`src/rtl/fpu_mc.sv`:
```
// fpu_mc: multi-cycle minifloat unit, {sign, exp, mant} words, truncating.
// Ports: clk, reset (async, active-low), start/op/op1/op2 request;
//        result/ovf/inv held results, busy while working, done one-cycle pulse.
module fpu_mc #(
    parameter int EXP_W  = 8,
    parameter int MANT_W = 7,
    parameter int BIAS   = (1 << (EXP_W - 1)) - 1
) (
    input  logic                    clk,
    input  logic                    reset,
    input  logic                    start,
    input  logic [4:0]              op,
    input  logic [EXP_W+MANT_W:0]   op1,
    input  logic [EXP_W+MANT_W:0]   op2,
    output logic [EXP_W+MANT_W:0]   result,
    output logic                    busy,
    output logic                    done,
    output logic                    ovf,
    output logic                    inv
);

    localparam int W    = 1 + EXP_W + MANT_W;
    localparam int MW   = MANT_W + 1;
    localparam int AW_A = (W > 2 * MW) ? W : 2 * MW;
    localparam int AW   = (AW_A > MW + 3) ? AW_A : MW + 3;
    localparam int LZW  = $clog2(AW + 1);
    localparam int XW   = EXP_W + 3;
    localparam int SW   = W + MW;
    localparam int EMAX = (1 << EXP_W) - 1;

    localparam logic signed [XW-1:0] XBIAS = XW'(BIAS);
    localparam logic signed [XW-1:0] XEMAX = XW'(EMAX);
    localparam logic signed [XW-1:0] XWM1  = XW'(W - 1);
    localparam logic signed [XW-1:0] XONE  = XW'(1);

    localparam logic [4:0] OP_ITOF = 5'b10010;
    localparam logic [4:0] OP_FTOI = 5'b10011;
    localparam logic [4:0] OP_MULF = 5'b10101;
    localparam logic [4:0] OP_SUBF = 5'b10110;
    localparam logic [4:0] OP_ADDF = 5'b10111;

    typedef enum logic [2:0] {
        S_IDLE,
        S_UNPACK,
        S_EXEC,
        S_NORM,
        S_PACK
    } state_t;

    state_t state_q;

    logic [4:0]   op_q;
    logic [W-1:0] a_q, b_q;

    logic             s1_q, s2_q;
    logic [EXP_W-1:0] e1_q, e2_q;
    logic [MW-1:0]    m1_q, m2_q;

    logic                 sgn_q;
    logic [AW-1:0]        acc_q;
    logic signed [XW-1:0] exp_q;
    logic                 direct_q;
    logic [W-1:0]         dres_q;
    logic                 dovf_q, dinv_q;

    logic [MW-1:0]        nman_q;
    logic signed [XW-1:0] nexp_q;

    logic [W-1:0] result_q;
    logic         busy_q, done_q, ovf_q, inv_q;

    assign result = result_q;
    assign busy   = busy_q;
    assign done   = done_q;
    assign ovf    = ovf_q;
    assign inv    = inv_q;

    function automatic logic [LZW-1:0] lzc(input logic [AW-1:0] v);
        logic [LZW-1:0] n;
        n = LZW'(AW);
        for (int i = 0; i < AW; i++) begin
            if (v[i]) n = LZW'(AW - 1 - i);
        end
        return n;
    endfunction

    // ---------------- unpack ----------------
    logic [EXP_W-1:0] u_e1, u_e2;
    logic [MW-1:0]    u_m1, u_m2;
    logic             u_s2;

    always_comb begin
        u_e1 = a_q[W-2 -: EXP_W];
        u_e2 = b_q[W-2 -: EXP_W];
        // Exponent field 0 means zero: drop the hidden one and the fraction.
        u_m1 = (u_e1 == '0) ? '0 : {1'b1, a_q[MANT_W-1:0]};
        u_m2 = (u_e2 == '0) ? '0 : {1'b1, b_q[MANT_W-1:0]};
        u_s2 = b_q[W-1] ^ (op_q == OP_SUBF);
    end

    // ---------------- execute ----------------
    logic signed [XW-1:0] x1, x2, xb, ft_k;
    logic                 a_ge, add_sb, add_bypass;
    logic [EXP_W-1:0]     add_eb, add_es, add_diff;
    logic [MW-1:0]        add_mb, add_ms;
    logic [MW+2:0]        big_x, sml_x, add_sum;
    logic [2*MW-1:0]      prod;
    logic [W-1:0]         itof_mag, ft_mag, ft_res;
    logic [SW-1:0]        ft_sh;
    logic                 ft_ovf;

    always_comb begin
        x1 = $signed({3'b000, e1_q});
        x2 = $signed({3'b000, e2_q});

        a_ge     = {e1_q, m1_q} >= {e2_q, m2_q};
        add_sb   = a_ge ? s1_q : s2_q;
        add_eb   = a_ge ? e1_q : e2_q;
        add_es   = a_ge ? e2_q : e1_q;
        add_mb   = a_ge ? m1_q : m2_q;
        add_ms   = a_ge ? m2_q : m1_q;
        add_diff = add_eb - add_es;
        xb       = $signed({3'b000, add_eb});
        // Two guard bits below the mantissa plus a carry bit on top.
        big_x    = {1'b0, add_mb, 2'b00};
        sml_x    = {1'b0, add_ms, 2'b00} >> add_diff;
        add_sum  = (s1_q == s2_q) ? big_x + sml_x : big_x - sml_x;
        add_bypass = add_diff > EXP_W'(MANT_W + 2);

        prod = {{MW{1'b0}}, m1_q} * {{MW{1'b0}}, m2_q};

        itof_mag = b_q[W-1] ? -b_q : b_q;

        ft_k   = x2 - XBIAS;
        ft_sh  = SW'(m2_q) << ft_k;
        ft_mag = W'(ft_sh >> MANT_W);
        ft_res = '0;
        ft_ovf = 1'b0;
        if (e2_q == '0 || ft_k[XW-1]) begin
            ft_res = '0;
        end else if (ft_k >= XWM1) begin
            ft_res = s2_q ? {1'b1, {(W-1){1'b0}}} : {1'b0, {(W-1){1'b1}}};
            ft_ovf = 1'b1;
        end else begin
            ft_res = s2_q ? -ft_mag : ft_mag;
        end
    end

    // Every float result is left in acc_d with exp_d being the exponent
    // it would have if acc_d[AW-1] were the leading one.
    logic                 sgn_d, direct_d, dovf_d, dinv_d;
    logic [AW-1:0]        acc_d;
    logic signed [XW-1:0] exp_d;
    logic [W-1:0]         dres_d;

    always_comb begin
        sgn_d    = 1'b0;
        acc_d    = '0;
        exp_d    = '0;
        direct_d = 1'b0;
        dres_d   = '0;
        dovf_d   = 1'b0;
        dinv_d   = 1'b0;
        case (op_q)
            OP_ADDF, OP_SUBF: begin
                if (add_bypass) begin
                    direct_d = 1'b1;
                    dres_d   = {add_sb, add_eb, add_mb[MANT_W-1:0]};
                end else begin
                    sgn_d = add_sb;
                    acc_d = AW'(add_sum) << (AW - (MW + 3));
                    exp_d = xb + XONE;
                end
            end
            OP_MULF: begin
                sgn_d = s1_q ^ s2_q;
                acc_d = AW'(prod) << (AW - 2 * MW);
                exp_d = x1 + x2 - XBIAS + XONE;
            end
            OP_ITOF: begin
                sgn_d = b_q[W-1];
                acc_d = AW'(itof_mag) << (AW - W);
                exp_d = XBIAS + XWM1;
            end
            OP_FTOI: begin
                direct_d = 1'b1;
                dres_d   = ft_res;
                dovf_d   = ft_ovf;
            end
            default: begin
                direct_d = 1'b1;
                dinv_d   = 1'b1;
            end
        endcase
    end

    // ---------------- normalise ----------------
    logic [LZW-1:0]       lz;
    logic [MW-1:0]        nman_d;
    logic signed [XW-1:0] nexp_d;

    always_comb begin
        lz     = lzc(acc_q);
        nman_d = MW'((acc_q << lz) >> (AW - MW));
        nexp_d = exp_q - $signed({{(XW-LZW){1'b0}}, lz});
    end

    // ---------------- pack ----------------
    logic [W-1:0] pk_res;
    logic         pk_ovf, pk_inv;

    always_comb begin
        pk_res = '0;
        pk_ovf = 1'b0;
        pk_inv = 1'b0;
        if (direct_q) begin
            pk_res = dres_q;
            pk_ovf = dovf_q;
            pk_inv = dinv_q;
        end else if (!nman_q[MW-1] || nexp_q[XW-1] || nexp_q == '0) begin
            pk_res = '0;
        end else if (nexp_q >= XEMAX) begin
            pk_res = {sgn_q, EXP_W'(EMAX - 1), {MANT_W{1'b1}}};
            pk_ovf = 1'b1;
        end else begin
            pk_res = {sgn_q, nexp_q[EXP_W-1:0], nman_q[MANT_W-1:0]};
        end
    end

    // ---------------- control ----------------
    always_ff @(posedge clk or negedge reset) begin
        if (!reset) begin
            state_q  <= S_IDLE;
            op_q     <= '0;
            a_q      <= '0;
            b_q      <= '0;
            s1_q     <= 1'b0;
            s2_q     <= 1'b0;
            e1_q     <= '0;
            e2_q     <= '0;
            m1_q     <= '0;
            m2_q     <= '0;
            sgn_q    <= 1'b0;
            acc_q    <= '0;
            exp_q    <= '0;
            direct_q <= 1'b0;
            dres_q   <= '0;
            dovf_q   <= 1'b0;
            dinv_q   <= 1'b0;
            nman_q   <= '0;
            nexp_q   <= '0;
            result_q <= '0;
            busy_q   <= 1'b0;
            done_q   <= 1'b0;
            ovf_q    <= 1'b0;
            inv_q    <= 1'b0;
        end else begin
            done_q <= 1'b0;
            case (state_q)
                S_IDLE: begin
                    if (start) begin
                        op_q    <= op;
                        a_q     <= op1;
                        b_q     <= op2;
                        busy_q  <= 1'b1;
                        ovf_q   <= 1'b0;
                        inv_q   <= 1'b0;
                        state_q <= S_UNPACK;
                    end
                end
                S_UNPACK: begin
                    s1_q    <= a_q[W-1];
                    s2_q    <= u_s2;
                    e1_q    <= u_e1;
                    e2_q    <= u_e2;
                    m1_q    <= u_m1;
                    m2_q    <= u_m2;
                    state_q <= S_EXEC;
                end
                S_EXEC: begin
                    sgn_q    <= sgn_d;
                    acc_q    <= acc_d;
                    exp_q    <= exp_d;
                    direct_q <= direct_d;
                    dres_q   <= dres_d;
                    dovf_q   <= dovf_d;
                    dinv_q   <= dinv_d;
                    state_q  <= S_NORM;
                end
                S_NORM: begin
                    nman_q  <= nman_d;
                    nexp_q  <= nexp_d;
                    state_q <= S_PACK;
                end
                S_PACK: begin
                    result_q <= pk_res;
                    ovf_q    <= pk_ovf;
                    inv_q    <= pk_inv;
                    done_q   <= 1'b1;
                    busy_q   <= 1'b0;
                    state_q  <= S_IDLE;
                end
                default: state_q <= S_IDLE;
            endcase
        end
    end

endmodule

```
`config.mk`:
```
export PLATFORM = asap7
export DESIGN_NAME = fpu_mc
export DESIGN_NICKNAME = d
export VERILOG_FILES = /design/src/rtl/fpu_mc.sv
export SDC_FILE = /design/constraint.sdc
export NUM_CORES = 1
export LEC_CHECK = 0
export BUFFER_PORTS_ARGS = -buffer_cell BUFx2_ASAP7_75t_R
export CAP_MARGIN = 20
export CORE_UTILIZATION = 40
export CORNER = BC
export CTS_CLUSTER_DIAMETER = 10
export DETAILED_ROUTE_END_ITERATION = 12
export SETUP_SLACK_MARGIN = 15.0
export SYNTH_ARGS = -nofsm -noshare
export SYNTH_HDL_FRONTEND = slang
export SYNTH_SLANG_ARGS = --single-unit
```
`constraint.sdc`:
```
# times in ps, capacitances in fF
create_clock -name clk -period 1521 [get_ports clk]
set_input_delay 152.1 -clock clk [delete_from_list [all_inputs] [get_ports clk]]
set_output_delay 152.1 -clock clk [all_outputs]
set_load 1 [all_outputs]
```
==> results of run 1 <==
-- final timing paths --
kind                                     start               endpoint  slack [ps]  cells past startpoint
max                        e2_q[0]$_DFFE_PN0P_  acc_q[13]$_DFFE_PN0P_         828                     17
min                         a_q[6]$_DFFE_PN0P_    m1_q[6]$_DFFE_PN0P_          36                      1
max reg2reg                e2_q[0]$_DFFE_PN0P_  acc_q[13]$_DFFE_PN0P_         828                     17
min reg2reg                 a_q[6]$_DFFE_PN0P_    m1_q[6]$_DFFE_PN0P_          36                      1
max in group asynchronous                reset    e2_q[4]$_DFFE_PN0P_        1247                      3
min in group asynchronous                reset       busy$_DFFE_PN0P_          92                      1
-- final cells by class --
class,instances,area (µm²),area share
clock buffers,18,5.54,0.0236
clock inverters,14,3.56,0.0151
inverters,184,8.11,0.0345
multi-input cells,1256,141,0.599
flip-flops and latches,159,60.3,0.257
well taps,172,5.02,0.0213
tie cells,159,6.95,0.0296
repair buffers,64,4.75,0.0202
-- routing by layer --
metal,vias up,routed length (µm),GRT usage
M7,-,0,0
M6,0,0,0
M5,2,65,0.0170
M4,64,444,0.0208
M3,1027,2660,0.201
M2,9358,2120,0.245
M1,5946,-,-
-- sequential cells by signal, summed over array words and instances, names as in the netlist, 3 cells and up --
signal and flops:
acc_q 16, e2_q 8, b_q 16, result 16
a_q 16, op_q 5, state_q 3, nexp_q 11
m1_q 8, dres_q 16, exp_q 10, m2_q 8
e1_q 8, nman_q 8
-- cells in the final DEF (no fill, tap or decap), types with 58 or more instances in the layout --
cell type,count
OR3x1_ASAP7_75t_R,66
INVx1_ASAP7_75t_R,183
NAND2x1_ASAP7_75t_R,97
AND2x2_ASAP7_75t_R,75
TIEHIx1_ASAP7_75t_R,159
OA21x2_ASAP7_75t_R,98
AND3x1_ASAP7_75t_R,77
AO21x1_ASAP7_75t_R,155
OA211x2_ASAP7_75t_R,66
NOR2x1_ASAP7_75t_R,138
XNOR2x2_ASAP7_75t_R,70
BUFx2_ASAP7_75t_R,58
DFFASRHQNx1_ASAP7_75t_R,159
-- worst max-delay path: cells and delay by family (launching register included) --
family	cells	cell delay, ps
AND/OR/NAND/NOR	10	307
AO/OA/AOI/OAI	6	185
flip-flops	1	101
buffers and inverters	1	66
-- through the flow --
step	instances	setup slack (ps)	cell area, µm²	utilization
2_1_floorplan	1873	883	225	-
3_3_place_gp	1994	851	226	0.418
3_5_place_dp	1994	842	226	0.418
4_1_cts	2026	827	235	0.435
5_1_grt	2026	807	235	0.435
6_report	2026	828	235	0.435
-- cell families after synthesis --
family                     Yosys count
AOI/OAI and AO/OA                  521
xor gates and xnor gates           114
adders and majority gates           68
buffers and inverters              299
DFF                                159
other                                1
and+or+nand+nor                    553
==> impl_summary.md, run 1 <==
Timing
The worst hold slack is approximately 36 ps. The share of the cycle needed by the critical path after routing is 0.456. The worst clock skew is about 14 ps. Setup repair after global routing left no endpoint under its margin. The peak clock frequency supported by timing is 1.44 GHz. The number of endpoints failing setup at the final stage is 0. Subtracting the final worst setup slack from the clock period gives slightly below 700 ps.

The accumulated negative setup slack is 0 ps. The measured slew at the worst slew-check pin is roughly 230 ps. The number of endpoints with negative hold slack in the final report is 0. The final max-slew violation count is 0.

The relative slew slack is 0.275.

Die
The effective utilization at floorplan is 0.403. The core region is around 540 µm². Pin placement for this block handled 60 I/O pins. The die span in y is ~25 µm. The die covers about 640 µm². The number of core rows is 86. The floorplan step set the die width to around 25 µm.

Global routing
Entering global routing, the biggest net connects 60 pins. In the global route stage, overall resource usage came out at 0.0997. The number of global-route vias before repair is approximately 14000. The total overflow reported by the global router is 0.

The wire length of the first global-routing pass is around 8100 µm.

Clock tree
The clock edge transition at the registers on the reported setup and hold paths is 12 ps. The buffer cell driving the clock tree root is BUFx8_ASAP7_75t_R. The H-tree depth is 4. The number of setup buffers added after CTS is 0. The number of buffers inserted by hold repair at cts is 0. The number of buffers added by the clock tree synthesis step is 17. No sink is reached through more buffers than the 2 on the longest clock path. Counting every sink on the clock net gives about 160. The number of gates resized after CTS was 0.

For the worst-skew pair, the clock arrives at the later sink with an insertion delay of between 60 and 70 ps. TritonCTS built the clock tree.

Routing
The detail route stage leaves a number of antenna-violating nets equal to 0. Using the TritonRoute via totals, the vias-per-cell ratio works out to a little over 8. The via count is between 15000 and 20000. For this run, design rule violations remaining after detail routing come to 0. Dividing the detail-routed wire length by the instance count gives roughly 2.6 µm. The detailed router finished its first iteration with roughly 500 violations. The number of search-and-repair iterations in the first detailed-routing pass is 4. For this block, the routed nets add up to 5290 µm of wire.

Logic synthesis
By area the synthesized netlist is led by DFFASRHQNx1_ASAP7_75t_R (28%), AO21x1_ASAP7_75t_R (6.2%), NOR2x1_ASAP7_75t_R (5.5%). Of the total synthesized cell area, the portion taken by full adders, half adders and majority gates is 0.0570. The synthesized flop and latch total is ~160.

After synthesis, the most frequently instantiated cells are INVx1_ASAP7_75t_R (183), DFFASRHQNx1_ASAP7_75t_R (159), AO21x1_ASAP7_75t_R (155). The portion of synthesized cell area occupied by the leading cell type is 0.277. The combinational family with the most area after synthesis is compound AO/OA/AOI/OAI gates.

In the post-synthesis netlist, the cell with the most instances is INVx1_ASAP7_75t_R. In the synthesized netlist the async set-or-reset flop fraction comes to 1.00. Each instance of the synthesized netlist takes up on average about 0.13 µm². The number of instances in the synthesized netlist is about 1700. The largest total area in the synthesized netlist belongs to DFFASRHQNx1_ASAP7_75t_R. The post-synthesis sequential area ratio is 0.277. The xor and xnor fraction of the mapped netlist area is 0.0840. The synthesized-area fraction occupied by ao, oa, aoi and oai cells is 0.272. The most used flip-flop cell after synthesis is DFFASRHQNx1_ASAP7_75t_R. The distinct cell type count of the synthesized netlist is 51. The number of warnings issued by yosys is 1. Of the total synthesized cell area, the portion taken by AND, OR, NAND and NOR gates is 0.233.

The cell area that synthesis handed to floorplanning was around 220 µm².

Outcome
The run finished with clean final reports.

Place
The routability congestion estimate is 0.613. The final HPWL from detailed placement is just over 4000 µm. The count of buffers added on input and output ports is between 50 and 60.

Worst setup path
The worst path arrival time is about 740 ps. The data required time of the worst path is between 1500 and 2000 ps. The worst-path maximum fanout is 25. The delay contributed by the slowest stage of the critical path is just over 100 ps. The cell repeated most along the worst path is AND4x1_ASAP7_75t_R. For this design, the slowest cell found on the critical path is DFFASRHQNx1_ASAP7_75t_R. The type of the setup path with the least slack is reg -> reg. The signal on the critical path passes through INVx1 -> NAND2x1 -> AND2x2 -> AND4x1 -> OAI21x1 -> AND2x2 -> AO221x1 -> NAND2x1 -> AND5x2 -> AO221x1 -> AND4x1 -> OR4x2 -> AO221x2 -> AND2x4 -> OA211x2 -> AND4x1 -> OA31x2. The type of element capturing the critical path is a flip-flop. The startpoint class of the critical path is a flip-flop.

Flow run
The number of maximum-capacitance violations is 0.

Cells and area
Of the cells placed in the final design, the portion with a size suffix greater than 1 is 0.288. The signed area change from the synthesized netlist to the final layout is 7.85%. The final layout net count is 1929. The number of diodes is 0.

The filler cells instantiated in the layout total 2799.

Min path
The worst hold path class is reg -> reg.
Power of run 1 is not shown: default switching activity piles up to over one toggle a cycle in this logic, so the estimate is an artifact.
==> inputs of run 2 (changes only) <==
Clock period 1521 ps to 620 ps, I/O delays scaled along.
==> run 2 against run 1 <==
Clock skew up 12 ps. Worst hold slack worse by 31 ps. Flip-flop and latch count is the same. Fmax is 14% higher. Global-route usage is 0.14 points higher. Final cell count rose by 5.0%. Clock-buffer cell count is the same. Sequential share of layout area decreased by 0.91 points. Die area unchanged.
==> impl_summary.md, run 2 (same netlist as run 1, synthesis figures left out) <==
Timing
The final period demand of the worst path is 610 ps (-83.2 ps). The accumulated negative setup slack came to 0 ps (unchanged). The peak clock frequency supported by timing is 1.64 GHz (+14%).

The final max-slew violation count is 0 (unchanged). The number of endpoints with negative hold slack in the final report is 0 (unchanged). The number of endpoints failing setup at the final stage came to 0 (unchanged). The share of the cycle needed by the critical path after routing came to 0.983 (+0.528). Setup repair after global routing could not meet its margin everywhere.

The worst setup slack after layout came to 10.3 ps (-818 ps). The relative slew slack came to 0.341 (+0.0667). The measured slew at the worst slew-check pin is 211 ps (-21.4 ps). The worst clock skew is 25.8 ps (+11.7 ps).

Cells and area
The final layout net count is 2031 (+5.3%). The number of diodes was 0 (unchanged). Leaving out fill and tap cells, the most frequent cells in the layout are INVx1_ASAP7_75t_R (182), DFFASRHQNx1_ASAP7_75t_R (159), TIEHIx1_ASAP7_75t_R (159). The final standard cell utilization of the core was 0.451 (+0.0160). The most common cell after layout, fill and taps aside is INVx1_ASAP7_75t_R. The share of final-layout standard cells stronger than drive strength 1 is 0.327 (+0.0392). The area growth from synthesis to layout is 11.8%.

Routing
The post-detailed-route via-to-cell ratio is 7.79 (-3.8%). The residual antenna-violating net count after detailed routing is 0 (unchanged). The amount of wire on M3 after detailed routing came to 2640 µm (-0.68%).

The total routed wire length on the M2 layer is 2140 µm (+0.80%). The violation count after the first detailed-route iteration was 462 (-7.4%). The number of remaining DRC errors is 0 (unchanged). The M4 wire length is 479 µm (+7.9%). The final routed wire length divided by cell count was 2.52 µm (-3.5%). The number of search-and-repair iterations in the first detailed-routing pass is 4 (unchanged). The via count is 16600 (+1.1%). The total detailed-routing wirelength was 5360 µm (+1.4%).

Clock tree
The H-tree depth is 4 (unchanged). The maximum count of clock buffers along a single path is 2 (unchanged). The number of buffers added by the clock tree synthesis step came to 17 (unchanged).

The CTS tree is built. CTS placed an instance of BUFx8_ASAP7_75t_R at the clock tree root. The clock network latency to the later pin of the worst-skew pair was 80 ps (+10 ps). The sink count of the clock tree is 159 (unchanged).

The clock edge transition at the registers on the reported setup and hold paths is 13 ps (+2 ps).

Global routing
The aggregate global-route resource usage is 0.101 (+0.00144). The wire length of the first global-routing pass came to 8150 µm (+0.93%). The pin count of the biggest net entering global routing is 72 (+20%). The number of global-route vias before repair came to 14500 (+0.87%). The total overflow reported by the global router was 0 (unchanged).

Die
The die span in y is 25.3 µm (unchanged). The area of the core region is 540 µm² (unchanged). The effective utilization at floorplan is 0.403 (unchanged). The number of core rows is 86 (unchanged). The boundary pin count was 60 (unchanged). The x dimension of the die is 25.3 µm (unchanged).

The area of the die came to 642 µm² (unchanged).

Outcome
The run finished with clean final reports.

Place
The final HPWL from detailed placement is 4220 µm (+3.1%). The worst slack at placement is 11.8 ps (-830 ps). The number of port buffers is 59 (unchanged).

The routability congestion estimate was 0.604 (-1.4%).

Flow run
The number of maximum-capacitance violations is 0 (unchanged).

Worst setup path
The highest-delay cell along the critical path is DFFASRHQNx1_ASAP7_75t_R. The worst path arrival time was 661 ps (-78 ps). Among the stages of the critical path, the cell type that occurs most often is FAx1_ASAP7_75t_R. The type of element capturing the critical path is a flip-flop.

The number of buffer and inverter stages on the critical path is 7 (+6). The cell class contributing the biggest share of worst-path delay is adder cells. The worst-path maximum fanout was 9 (-64%). The worst setup path is of the reg -> reg kind. The delay contributed by the slowest stage of the critical path was 58 ps (-43 ps). The startpoint class of the critical path is a flip-flop. The data required time of the worst path is 672 ps (-896 ps).

Min path
The worst hold path class is in -> reg.
run 2: layout make-up:
class                           count  area [µm²]
Clock inverter                     14        3.21
Fill cell                        2786         297
Tie cell                          159        6.95
Sequential cell                   159        60.3
Inverter                          184        8.12
Tap cell                          172        5.02
Timing Repair Buffer              166        13.7
Multi-Input combinational cell   1256         141
Clock buffer                       18        5.48
run 2: through the flow:
step                instance area [µm²]  hold slack [ps]  std cells
floorplan                           225             36.5       1873
global placement                    230             38.4       2042
detailed placement                  230             38.5       2042
CTS                                 240            0.524       2085
global route                        244             1.13       2128
finish                              244             5.11       2128
run 2: path summary, 6_finish.rpt:
path                                     startpoint               endpoint  slack (ps)  depth (start not counted)
worst max-delay path            m1_q[2]$_DFFE_PN0P_  acc_q[14]$_DFFE_PN0P_          10                         27
worst min-delay path                          op[3]    op_q[3]$_DFFE_PN0P_           5                          2
worst max register to register  m1_q[2]$_DFFE_PN0P_  acc_q[14]$_DFFE_PN0P_          10                         27
worst min register to register   a_q[3]$_DFFE_PN0P_    m1_q[3]$_DFFE_PN0P_          32                          1
max in group asynchronous                     reset  result[0]$_DFFE_PN0P_         492                          4
min in group asynchronous                     reset    b_q[15]$_DFFE_PN0P_          12                          2
run 2: layer usage:
layer | part of all wire | global-route usage
M7 | 0 | 0
M6 | 0 | 0
M5 | 0.019 | 0.0213
M4 | 0.089 | 0.0218
M3 | 0.49 | 0.199
M2 | 0.40 | 0.251
run 2: repair_timing:
action,4_1_cts,5_1_grt
endpoints found under the hold margin,0,34
resized for setup,1,5
hold buffers,0,32
pin swaps,6,11
setup buffers,11,10
endpoints found under the setup margin,1,6
Power of run 2 is left out for the same reason.
